$ cat config.mk
export PLATFORM = ihp-sg13g2
export DESIGN_NAME = pll_reset_sequencer
export DESIGN_NICKNAME = d
export VERILOG_FILES = /design/src/rtl/pll_rst_pkg.sv /design/src/rtl/bit_sync.sv /design/src/rtl/pll_reset_sequencer.sv
export SDC_FILE = /design/constraint.sdc
export NUM_CORES = 1
export LEC_CHECK = 0
export BUFFER_PORTS_ARGS = -buffer_cell sg13g2_buf_2
export CAP_MARGIN = 25
export CORE_AREA = 18 18 103 106
export CTS_CLUSTER_DIAMETER = 120
export DETAILED_ROUTE_END_ITERATION = 8
export DIE_AREA = 0 0 121 124
export GPL_ROUTABILITY_DRIVEN = 0
export MAX_ROUTING_LAYER = Metal4
export SLEW_MARGIN = 20
export SYNTH_ARGS = -nofsm -noshare
export SYNTH_HDL_FRONTEND = slang
export SYNTH_SLANG_ARGS = --single-unit
$ cat constraint.sdc
create_clock -name clk -period 1.16 [get_ports clk]
set_input_delay 0.232 -clock clk [delete_from_list [all_inputs] [get_ports clk]]
set_output_delay 0.232 -clock clk [all_outputs]
set_load 0.02 [all_outputs]
$ cat src/rtl/pll_rst_pkg.sv
// Shared types and defaults for the PLL-lock driven core reset sequencer.
package pll_rst_pkg;

  typedef enum logic [1:0] {
    ST_WAIT_LOCK = 2'd0,
    ST_HOLD      = 2'd1,
    ST_RUN       = 2'd2,
    ST_SW_RST    = 2'd3
  } pll_state_e;

  localparam int unsigned DEF_SYNC_STAGES      = 32'd2;
  localparam int unsigned DEF_LOCK_HOLD_CYCLES = 32'd1024;
  localparam int unsigned DEF_LOSS_FILTER      = 32'd4;
  localparam int unsigned DEF_SW_RST_CYCLES    = 32'd16;
  localparam int unsigned DEF_CNT_W            = 32'd8;

  // Width of a counter that must reach n-1; never narrower than one bit.
  function automatic int unsigned cnt_width(input int unsigned n);
    return (n <= 32'd1) ? 32'd1 : $clog2(n);
  endfunction

endpackage

$ cat src/rtl/bit_sync.sv
// Generic multi-flop synchronizer for a single asynchronous level signal.
module bit_sync #(
  parameter int unsigned STAGES = 32'd2
) (
  input  logic clk,
  input  logic rst_n,
  input  logic d,
  output logic q
);

  logic [STAGES-1:0] sync_r;

  // Shift the asynchronous input through the flop chain.
  always_ff @(posedge clk or negedge rst_n) begin
    if (!rst_n) begin
      sync_r <= '0;
    end else begin
      sync_r <= {sync_r[STAGES-2:0], d};
    end
  end

  assign q = sync_r[STAGES-1];

endmodule

$ cat src/rtl/pll_reset_sequencer.sv
// Holds the core in reset until PLL lock is qualified; re-asserts on filtered
// lock loss or software request, and counts lock-loss events.
module pll_reset_sequencer
  import pll_rst_pkg::*;
#(
  parameter int unsigned SYNC_STAGES      = DEF_SYNC_STAGES,
  parameter int unsigned LOCK_HOLD_CYCLES = DEF_LOCK_HOLD_CYCLES,
  parameter int unsigned LOSS_FILTER      = DEF_LOSS_FILTER,
  parameter int unsigned SW_RST_CYCLES    = DEF_SW_RST_CYCLES,
  parameter int unsigned CNT_W            = DEF_CNT_W
) (
  input  logic             clk,
  input  logic             rst_n,
  input  logic             locked_in,
  input  logic             sw_reset_req,
  output logic             sys_rst_n,
  output logic             lock_lost,
  output logic [CNT_W-1:0] lock_lost_cnt,
  output logic [1:0]       state
);

  localparam int unsigned HOLD_W = cnt_width(LOCK_HOLD_CYCLES);
  localparam int unsigned LOSS_W = cnt_width(LOSS_FILTER);
  localparam int unsigned SW_W   = cnt_width(SW_RST_CYCLES);

  localparam logic [HOLD_W-1:0] HOLD_LAST = HOLD_W'(LOCK_HOLD_CYCLES - 32'd1);
  localparam logic [LOSS_W-1:0] LOSS_LAST = LOSS_W'(LOSS_FILTER - 32'd1);
  localparam logic [SW_W-1:0]   SW_LAST   = SW_W'(SW_RST_CYCLES - 32'd1);
  localparam logic [CNT_W-1:0]  CNT_MAX   = {CNT_W{1'b1}};

  logic              lock_sync_s;
  pll_state_e        state_r;
  logic [HOLD_W-1:0] hold_cnt_r;
  logic [LOSS_W-1:0] loss_cnt_r;
  logic [SW_W-1:0]   sw_cnt_r;
  logic              sys_rst_n_r;
  logic              lock_lost_r;
  logic [CNT_W-1:0]  lock_lost_cnt_r;

  bit_sync #(
    .STAGES (SYNC_STAGES)
  ) u_lock_sync (
    .clk   (clk),
    .rst_n (rst_n),
    .d     (locked_in),
    .q     (lock_sync_s)
  );

  // Sequencer FSM with its counters and registered outputs.
  always_ff @(posedge clk or negedge rst_n) begin
    if (!rst_n) begin
      state_r         <= ST_WAIT_LOCK;
      hold_cnt_r      <= '0;
      loss_cnt_r      <= '0;
      sw_cnt_r        <= '0;
      sys_rst_n_r     <= 1'b0;
      lock_lost_r     <= 1'b0;
      lock_lost_cnt_r <= '0;
    end else begin
      lock_lost_r <= 1'b0;
      case (state_r)
        ST_WAIT_LOCK: begin
          sys_rst_n_r <= 1'b0;
          hold_cnt_r  <= '0;
          loss_cnt_r  <= '0;
          sw_cnt_r    <= '0;
          if (lock_sync_s) begin
            state_r <= ST_HOLD;
          end else begin
            state_r <= ST_WAIT_LOCK;
          end
        end
        ST_HOLD: begin
          loss_cnt_r <= '0;
          sw_cnt_r   <= '0;
          if (!lock_sync_s) begin
            state_r     <= ST_WAIT_LOCK;
            hold_cnt_r  <= '0;
            sys_rst_n_r <= 1'b0;
          end else if (hold_cnt_r == HOLD_LAST) begin
            state_r     <= ST_RUN;
            hold_cnt_r  <= '0;
            sys_rst_n_r <= 1'b1;
          end else begin
            hold_cnt_r  <= hold_cnt_r + HOLD_W'(1);
            sys_rst_n_r <= 1'b0;
          end
        end
        ST_RUN, ST_SW_RST: begin
          hold_cnt_r <= '0;
          // The loss filter runs in both states and outranks any sw request.
          if (!lock_sync_s && (loss_cnt_r == LOSS_LAST)) begin
            state_r     <= ST_WAIT_LOCK;
            sys_rst_n_r <= 1'b0;
            lock_lost_r <= 1'b1;
            loss_cnt_r  <= '0;
            sw_cnt_r    <= '0;
            if (lock_lost_cnt_r != CNT_MAX) begin
              lock_lost_cnt_r <= lock_lost_cnt_r + CNT_W'(1);
            end else begin
              lock_lost_cnt_r <= lock_lost_cnt_r;
            end
          end else begin
            if (lock_sync_s) begin
              loss_cnt_r <= '0;
            end else begin
              loss_cnt_r <= loss_cnt_r + LOSS_W'(1);
            end
            if (state_r == ST_RUN) begin
              if (sw_reset_req) begin
                state_r     <= ST_SW_RST;
                sw_cnt_r    <= '0;
                sys_rst_n_r <= 1'b0;
              end else begin
                state_r     <= ST_RUN;
                sys_rst_n_r <= 1'b1;
              end
            end else if (sw_cnt_r == SW_LAST) begin
              state_r     <= ST_WAIT_LOCK;
              sw_cnt_r    <= '0;
              sys_rst_n_r <= 1'b0;
            end else begin
              sw_cnt_r    <= sw_cnt_r + SW_W'(1);
              sys_rst_n_r <= 1'b0;
            end
          end
        end
        default: begin
          state_r     <= ST_WAIT_LOCK;
          hold_cnt_r  <= '0;
          loss_cnt_r  <= '0;
          sw_cnt_r    <= '0;
          sys_rst_n_r <= 1'b0;
        end
      endcase
    end
  end

  assign sys_rst_n     = sys_rst_n_r;
  assign lock_lost     = lock_lost_r;
  assign lock_lost_cnt = lock_lost_cnt_r;
  assign state         = state_r;

endmodule

==> results.cfg, run 1 <==
[routing]
drc_errors = 0
wl_per_cell_um = 23.2
wl_metal2_mm = 2.12
drt_iter0_markers = 51
num_vias = 970
metal4_length_um = 34
dr.pass1.iters = 4
ant_nets = 0
wl_mm = 3.65
viasPerCell = 6.18
metal3RoutedLength_mm = 1.50

[timing]
max_slew_margin_pct = 91.6
final.setup.tns_ns = 0
setup_slack_ns = 0.139
hold_viol_final = 0
fin_crit_ns = 1.02
hold_ws_ns = 0.110
skew_ns = 0.00504
rsz0062_at_grt = false
drv_slew = 0
fmax_mhz = 980
finalCritPeriodShare_pct = 88.0
setup_violations = 0
drv_fanout = 0
worst_slew_pin_slew_ns = 0.211

[setup_path]
crit_path_start = hold_cnt_r[0]
worstSetupStartpointType = flip-flop
crit_type = reg2reg
critPathMaxFanout = 6
cp-end-kind = flip-flop
worstPathArrival_ns = 1.11
r2r-start = hold_cnt_r[0]
cp.required_ns = 1.25

[global_routing]
gr-total-overflow = 0
grt_pass1_wl_mm = 6.08
grt_start_max_net_pins = 9
grt_pass1_vias = 996
antenna_found_initial = 0
track_usage_pct = 5.07

[synth]
ys.flop_type = dfrbpq_1
synth.cell_area_um2 = 2470
synth.yosys.warnings = 1
ys_types = 26
ys_ff_latch = 30
synth_area_per_cell_um2 = 19.3
synthCells = 128
ys_seq_area_share_pct = 59.5
synth_nets = 132

[hold_path]
worstHoldStart = locked_in
hold_class = in2reg

[die]
rows = 23
die_x_um = 121
die_h_um = 124
io_pins = 16
nWellTaps = 0
core_um2 = 7340
initial_utilization_pct = 33.6
die-area_um2 = 15000

[clocking]
clock-root-buffer = buf_4
cts.hold.buffers_added = 0
clock-sinks = 30
postCtsSetupBuffers = 0
cts_max_level = 3
path_clk_slew_ns = 0.04
worstSkewPairLatency_ns = 0.21
cts_tree = done
cts_buffer_depth = 2
cts_resized = 0
cts_made_buffers = 9

[placed_design]
place_ws_ns = 0.157
port_buffers = 15
dp_hpwl_mm = 2.87

[run]
cap_violations = 0

[power]
power.density_nw_per_um2 = 870
p_leak_uw = 0.295
ir_drop_mv = 2.79

[finish]
antenna-diode-count = 0
final_core_util_pct = 37.7
syn_to_final_growth_pct = 12.1
drive_gt1_share_pct = 19.1
layout.nets = 161
final.fill_count = 472

[status]
status = complete, no violations
critical path, cell delays in order, from the launching register on:
cell      delay [ns]
dfrbpq_1        0.23
and4_1          0.25
nand3_1         0.17
o21ai_1         0.15
nand3_1         0.09
Yosys cell counts (all sizes together), types with 3 or more instances:
master,count,area (um^2)
xor2,7,102
xnor2,4,58.1
dfrbpq,30,1470
nor2,16,116
inv,6,32.7
nor3,3,41.7
o21ai,7,63.5
and2,3,27.2
nand4,6,65.3
a21oi,4,36.3
and4,5,72.6
nand2b,4,41.7
nand3,8,72.6
mux2,4,74.4
nand2,10,76.2
cell families (layout without fill, tap and decap cells):
| group | after synthesis | in the layout | share of synthesized area, % |
|---|---|---|---|
| AND/OR/NAND/NOR | 60 | 60 | 23.1 |
| flip-flops | 30 | 30 | 59.5 |
| AO/OA/AOI/OAI | 15 | 15 | 5.95 |
| XOR/XNOR | 11 | 11 | 6.47 |
| buffers and inverters | 8 | 37 | 1.98 |
| multiplexers | 4 | 4 | 3.01 |
per-stage QoR:
step           std cells  power [uW]  cell area [um^2]
3_3_place_gp         146        1890              2630
3_5_place_dp         146        1900              2630
2_1_floorplan        128        1790              2470
6_report             157        2410              2770
5_1_grt              157        2520              2770
4_1_cts              157        2430              2770
final timing paths:
kind | slack, ns | to | cells past startpoint
worst max-delay path | 0.14 | state[0] | 4
worst min-delay path | 0.11 | u_lock_sync.sync_r[0] | 1
worst max register to register | 0.14 | state[0] | 4
worst min register to register | 0.19 | u_lock_sync.sync_r[1] | 0
max in group asynchronous | 0.62 | lock_lost_cnt[7] | 2
min in group asynchronous | 0.26 | lock_lost | 1
layout by cell type (no fill, tap or decap), types with 4 or more instances in the layout:
cell      Yosys  layout
nand4_1       6       6
dfrbpq_1     30      30
and4_1        5       5
buf_2         1      16
inv_1         6       8
nand2_1       9       9
buf_1         1       4
buf_4         0       9
nand3_1       8       8
o21ai_1       7       7
a21oi_1       4       4
xor2_1        7       7
nor2_1       16      16
xnor2_1       4       4
report_power, final:
part	internal (uW)	switching [uW]
logic	99.9	156
clock network	288	236
registers	1540	84.7
cell type report:
cell class,instances,area (um^2),area share (%)
repair buffers,20,174,6.29
inverters,6,32.7,1.18
flip-flops and latches,30,1470,53.1
clock buffers,9,131,4.72
multi-input cells,90,951,34.3
clock inverters,2,10.9,0.393
per-layer routing:
layer   share of wire [%]  global-route usage, %
Metal2                 58                   10.1
Metal3                 41                   5.08
Metal4               0.93                      0
Metal5                  0                      -
registers in the layout, summed over array words and instances, names as in the netlist:
signal / count
hold_cnt_r: 10
lock_lost_cnt: 8
lock_lost: 1
sw_cnt_r: 4
loss_cnt_r: 2
sys_rst_n: 1
u_lock_sync.sync_r: 2
state: 2
Note: power is estimated with default switching activity, not from simulation.
==> inputs of run 2 (changes only) <==
- ABC_AREA: not set -> 1
- CORE_AREA: 18 18 103 106 -> 18 18 102 105
- DIE_AREA: 0 0 121 124 -> 0 0 120 123
==> results.cfg, run 2 <==
[hold_path]
hold_depth = 1
hold_class = in2reg
min_to = u_lock_sync.sync_r[0]
worstHoldStart = locked_in

[timing]
setup_violations = 0
worst_slew_pin_slew_ns = 0.234
hold_viol_final = 0
rsz0062_at_grt = true
setup_slack_ns = 0.0307
max_slew_margin_pct = 90.7
fin_crit_ns = 1.13
drv_fanout = 0
fmax_mhz = 885
skew_ns = 0.00392
drv_slew = 0
finalCritPeriodShare_pct = 97.4

[setup_path]
worstSetupStartpointType = flip-flop
critPathBufInv = 0
reg2reg_slack_ns = 0.03
worstPathArrival_ns = 1.22
r2r-start = hold_cnt_r[1]
slowest_delay_ns = 0.19
slowest_stage = dfrbpq_2
crit_type = reg2reg
critPathMaxFanout = 3
rr_worst_depth = 7
reg2reg_to = state[0]
crit_top_cell = nand3_1
crit_path_cell_trace = nand2_2 > nor3_2 > nand3_1 > nor3_2 > nand3_1 > nand2_2 > nand3_1
cp-end-kind = flip-flop
cp.required_ns = 1.25
crit_family = simple AND/OR/NAND/NOR gates
crit_path_start = hold_cnt_r[1]

[global_routing]
grt_start_max_net_pins = 9
grt_pass1_wl_mm = 6.10
track_usage_pct = 5.30
antenna_found_initial = 0
gr-total-overflow = 0
grt_pass1_vias = 1011

[placed_design]
port_buffers = 15
placed_area_um2 = 2590
dp_hpwl_mm = 2.73
place_ws_ns = 0.0113
dp.cells = 162

[synth]
synthCells = 135
ys_ff_latch = 30
synth_nets = 139
synth.yosys.warnings = 1
synthTopCellsByArea = dfrbpq_1 (62%), nor2_1 (5.8%), inv_1 (4.4%), nor3_1 (4.2%), o21ai_1 (4.2%)
netlist.area_leader.share_pct = 62.0
ys_seq_area_share_pct = 62.0
synth_area_leader_cell = dfrbpq_1
ys_types = 17
synthTopCellsByCount = dfrbpq_1 (30), inv_1 (19), nor2_1 (19)
synth_area_per_cell_um2 = 17.6
synth_most_common_cell = dfrbpq_1
synth.cell_area_um2 = 2370
ys.flop_type = dfrbpq_1

[finish]
drive_gt1_share_pct = 22.7
layout_commonest_cell = dfrbpq_1
layout.nets = 189
largest_reg_flops = 10
syn_to_final_growth_pct = 20.1
largest_register = hold_cnt_r
most-common-layout-cells = dfrbpq_1 (28), buf_1 (22), inv_1 (21)
stdcell_count = 185
regArea_um2 = 1470
multi_input_area_um2 = 800
final_core_util_pct = 41.0
fin_area_um2 = 2850
final.fill_count = 440
antenna-diode-count = 0

[die]
initial_utilization_pct = 34.1
rows = 22
die-area_um2 = 14800
nWellTaps = 0
core_um2 = 6950
io_pins = 16
die_x_um = 120
die_h_um = 123

[status]
status = complete, no violations

[power]
ir_drop_mv = 3.37
p_leak_uw = 0.266
power.density_nw_per_um2 = 848
power_uw = 2410

[clocking]
cts_tree = done
worstSkewPairLatency_ns = 0.21
cts.hold.buffers_added = 0
clock-root-buffer = buf_4
cts_max_level = 3
cts_made_buffers = 9
clock-sinks = 30
cts_buffer_depth = 2
path_clk_slew_ns = 0.04

[routing]
wl_mm = 3.77
viasPerCell = 5.56
dr.pass1.iters = 4
wl_per_cell_um = 20.4
num_vias = 1028
drc_errors = 0
drt_iter0_markers = 36
ant_nets = 0

[run]
cap_violations = 0
[run 2: cell count changes in the layout (fill, tap and decap cells not counted), moves of 5 or more]
cell	change
inv_1	+13
and4_1	-5
nand2_2	+8
buf_1	+18
nand4_1	-6
nor3_1	+10
[run 2: layout make-up]
type	count	share of cell area, %
Sequential cell	30	51.8
Inverter	19	3.63
Multi-Input combinational cell	85	28.1
Clock buffer	9	4.59
Timing Repair Buffer	40	11.5
Clock inverter	2	0.382
[run 2: kinds of logic after synthesis]
kind of cell | Yosys count | synth area share [%]
xor+xnor | 6 | 3.68
flops | 30 | 62.0
buf+inv | 20 | 4.98
simple gates | 61 | 22.1
compound gates | 18 | 7.19
[run 2: report_power, final]
| part | switching, uW | internal (uW) | total (uW) |
|---|---|---|---|
| clock | 241 | 288 | 529 |
| sequential | 44.2 | 1550 | 1590 |
| combinational | 184 | 109 | 293 |
[run 2: stage by stage]
stage               setup TNS, ns  hold slack (ns)
floorplan                       0            0.184
global placement                0            0.184
detailed placement              0            0.199
CTS                             0           0.0931
global route               -0.457           0.0752
finish                          0            0.104
[run 2: worst max-delay path by stage]
stage	endpoint	slack, ns	cells after the start
6_report	state[0]	0.03	7
5_1_grt	state[0]	-0.08	7
4_1_cts	state[0]	0.008	7
3_5_place_dp	state[0]	0.01	7
3_3_place_gp	lock_lost_cnt[4]	0.06	9
2_1_floorplan	lock_lost_cnt[4]	0.006	9
[run 2: per-layer routing]
layer	vias to the layer above	wire length [um]	share of wire [%]	GRT usage [%]
Metal1	561	-	-	-
Metal2	461	2220	59	10.4
Metal3	6	1520	40	5.46
Metal4	0	30	0.80	0
Metal5	-	0	0	-
[run 2: timing repair]
item                       in CTS  in global routing
setup buffers                   0                 12
setup endpoints to repair       0                 11
gates resized for setup         0                 11
==> inputs of run 3 (changes only) <==
--- a/config.mk
+++ b/config.mk
@@ -8,2 +8,3 @@
 export ABC_AREA = 1
+export ABC_CLOCK_PERIOD_IN_PS = 1160
 export BUFFER_PORTS_ARGS = -buffer_cell sg13g2_buf_2
@@ -15,3 +16,2 @@
 export GPL_ROUTABILITY_DRIVEN = 0
-export MAX_ROUTING_LAYER = Metal4
 export SLEW_MARGIN = 20
--- a/constraint.sdc
+++ b/constraint.sdc
@@ -3,2 +3,2 @@
 set_output_delay 0.232 -clock clk [all_outputs]
-set_load 0.02 [all_outputs]
+set_load 0.01 [all_outputs]
==> results.cfg, run 3 (same netlist as run 2, synthesis figures left out) <==
[status]
status = complete, no violations

[clocking]
cts_max_level = 3
clock-sinks = 30
worstSkewPairLatency_ns = 0.21
cts_buffer_depth = 2
path_clk_slew_ns = 0.04
cts_made_buffers = 9
clock-root-buffer = buf_4
cts.hold.buffers_added = 0
cts_tree = done

[finish]
layout_commonest_cell = dfrbpq_1
layout.nets = 189
largest_reg_flops = 10
largest_register = hold_cnt_r
most-common-layout-cells = dfrbpq_1 (28), buf_1 (22), inv_1 (21)
final_core_util_pct = 41.0
stdcell_count = 185
syn_to_final_growth_pct = 20.1
drive_gt1_share_pct = 22.7
antenna-diode-count = 0

[run]
cap_violations = 0

[die]
initial_utilization_pct = 34.1
core_um2 = 6950
die_x_um = 120
nWellTaps = 0
io_pins = 16
die-area_um2 = 14800
die_h_um = 123
rows = 22

[timing]
max_slew_margin_pct = 90.7
drv_fanout = 0
fin_crit_ns = 1.12
drv_slew = 0
skew_ns = 0.00401
setup_violations = 0
hold_viol_final = 0
fmax_mhz = 891
finalCritPeriodShare_pct = 96.8
rsz0062_at_grt = true
worst_slew_pin_slew_ns = 0.233

[setup_path]
crit_type = reg2reg
critPathBufInv = 0
cp-end-kind = flip-flop
crit_path_cell_trace = nand2_2 > nor3_2 > nand3_1 > nor3_2 > nand3_1 > nand2_2 > nand3_1
critPathMaxFanout = 3
worstSetupStartpointType = flip-flop
worstPathArrival_ns = 1.21
slowest_stage = dfrbpq_2
cp.required_ns = 1.25
crit_family = simple AND/OR/NAND/NOR gates
crit_top_cell = nand3_1
r2r-start = hold_cnt_r[1]
slowest_delay_ns = 0.19
crit_path_start = hold_cnt_r[1]

[placed_design]
dp.cells = 162
dp_hpwl_mm = 2.73
port_buffers = 15

[global_routing]
grt_pass1_vias = 1017
gr-total-overflow = 0
track_usage_pct = 3.83
antenna_found_initial = 0
grt_pass1_wl_mm = 6.05
grt_start_max_net_pins = 9

[hold_path]
hold_class = in2reg
worstHoldStart = locked_in

[routing]
metal3RoutedLength_mm = 1.52
dr.pass1.iters = 4
wl_per_cell_um = 20.3
drt_iter0_markers = 43
ant_nets = 0
wl_metal2_mm = 2.22
drc_errors = 0
num_vias = 1020
viasPerCell = 5.51
wl_mm = 3.75
metal4_length_um = 13

[power]
p_leak_uw = 0.266
power.density_nw_per_um2 = 841
ir_drop_mv = 3.36
## run 3: cell counts in the layout (fill, tap and decap cells not counted)
Identical to the previous run, type by type.
## run 3: power breakdown
| group | internal (uW) | switching [uW] |
|---|---|---|
| logic | 108 | 166 |
| registers | 1550 | 44.1 |
| clock network | 288 | 240 |
## run 3: routing by layer
metal	part of all wire, %	vias up	GRT usage [%]
Metal1	-	562	-
Metal2	59	456	10.3
Metal3	41	2	5.53
Metal4	0.35	0	0
Metal5	0	-	0
## run 3: worst reg2reg max path, delay by kind of cell, from the launching register on
kind | cells | stage delay (ns)
DFF | 1 | 0.19
and+or+nand+nor | 7 | 0.80
## run 3: worst paths after layout
kind	endpoint	slack [ns]	cells past startpoint
max reg2reg	state[0]	0.04	7
max in group asynchronous	lock_lost_cnt[0]	0.61	2
min	u_lock_sync.sync_r[0]	0.10	1
min reg2reg	u_lock_sync.sync_r[1]	0.21	0
max	state[0]	0.04	7
min in group asynchronous	sw_cnt_r[2]	0.24	1
## run 3: what timing repair did
item / CTS / global route
endpoints found under the setup margin: 0 / 11
setup buffers: 0 / 12
resized for setup: 0 / 11
## run 3: through the flow
step	worst slack, ns	power (uW)	hold WS, ns	instance area [um^2]	setup TNS, ns
5_1_grt	-0.0843	2500	0.0752	2850	-0.457
4_1_cts	0.00785	2400	0.0931	2730	0
3_5_place_dp	0.0113	1870	0.199	2590	0
3_3_place_gp	0.0609	1860	0.184	2590	0
2_1_floorplan	0.0529	1760	0.184	2370	0
6_report	0.0371	2390	0.103	2850	0
## run 3: final cells by class
cell class	instances	area (um^2)
clock buffer	9	131
clock inverter	2	10.9
fill	440	4100
inverter	19	103
multi-input combinational	85	800
sequential	30	1470
timing repair buffer	40	328
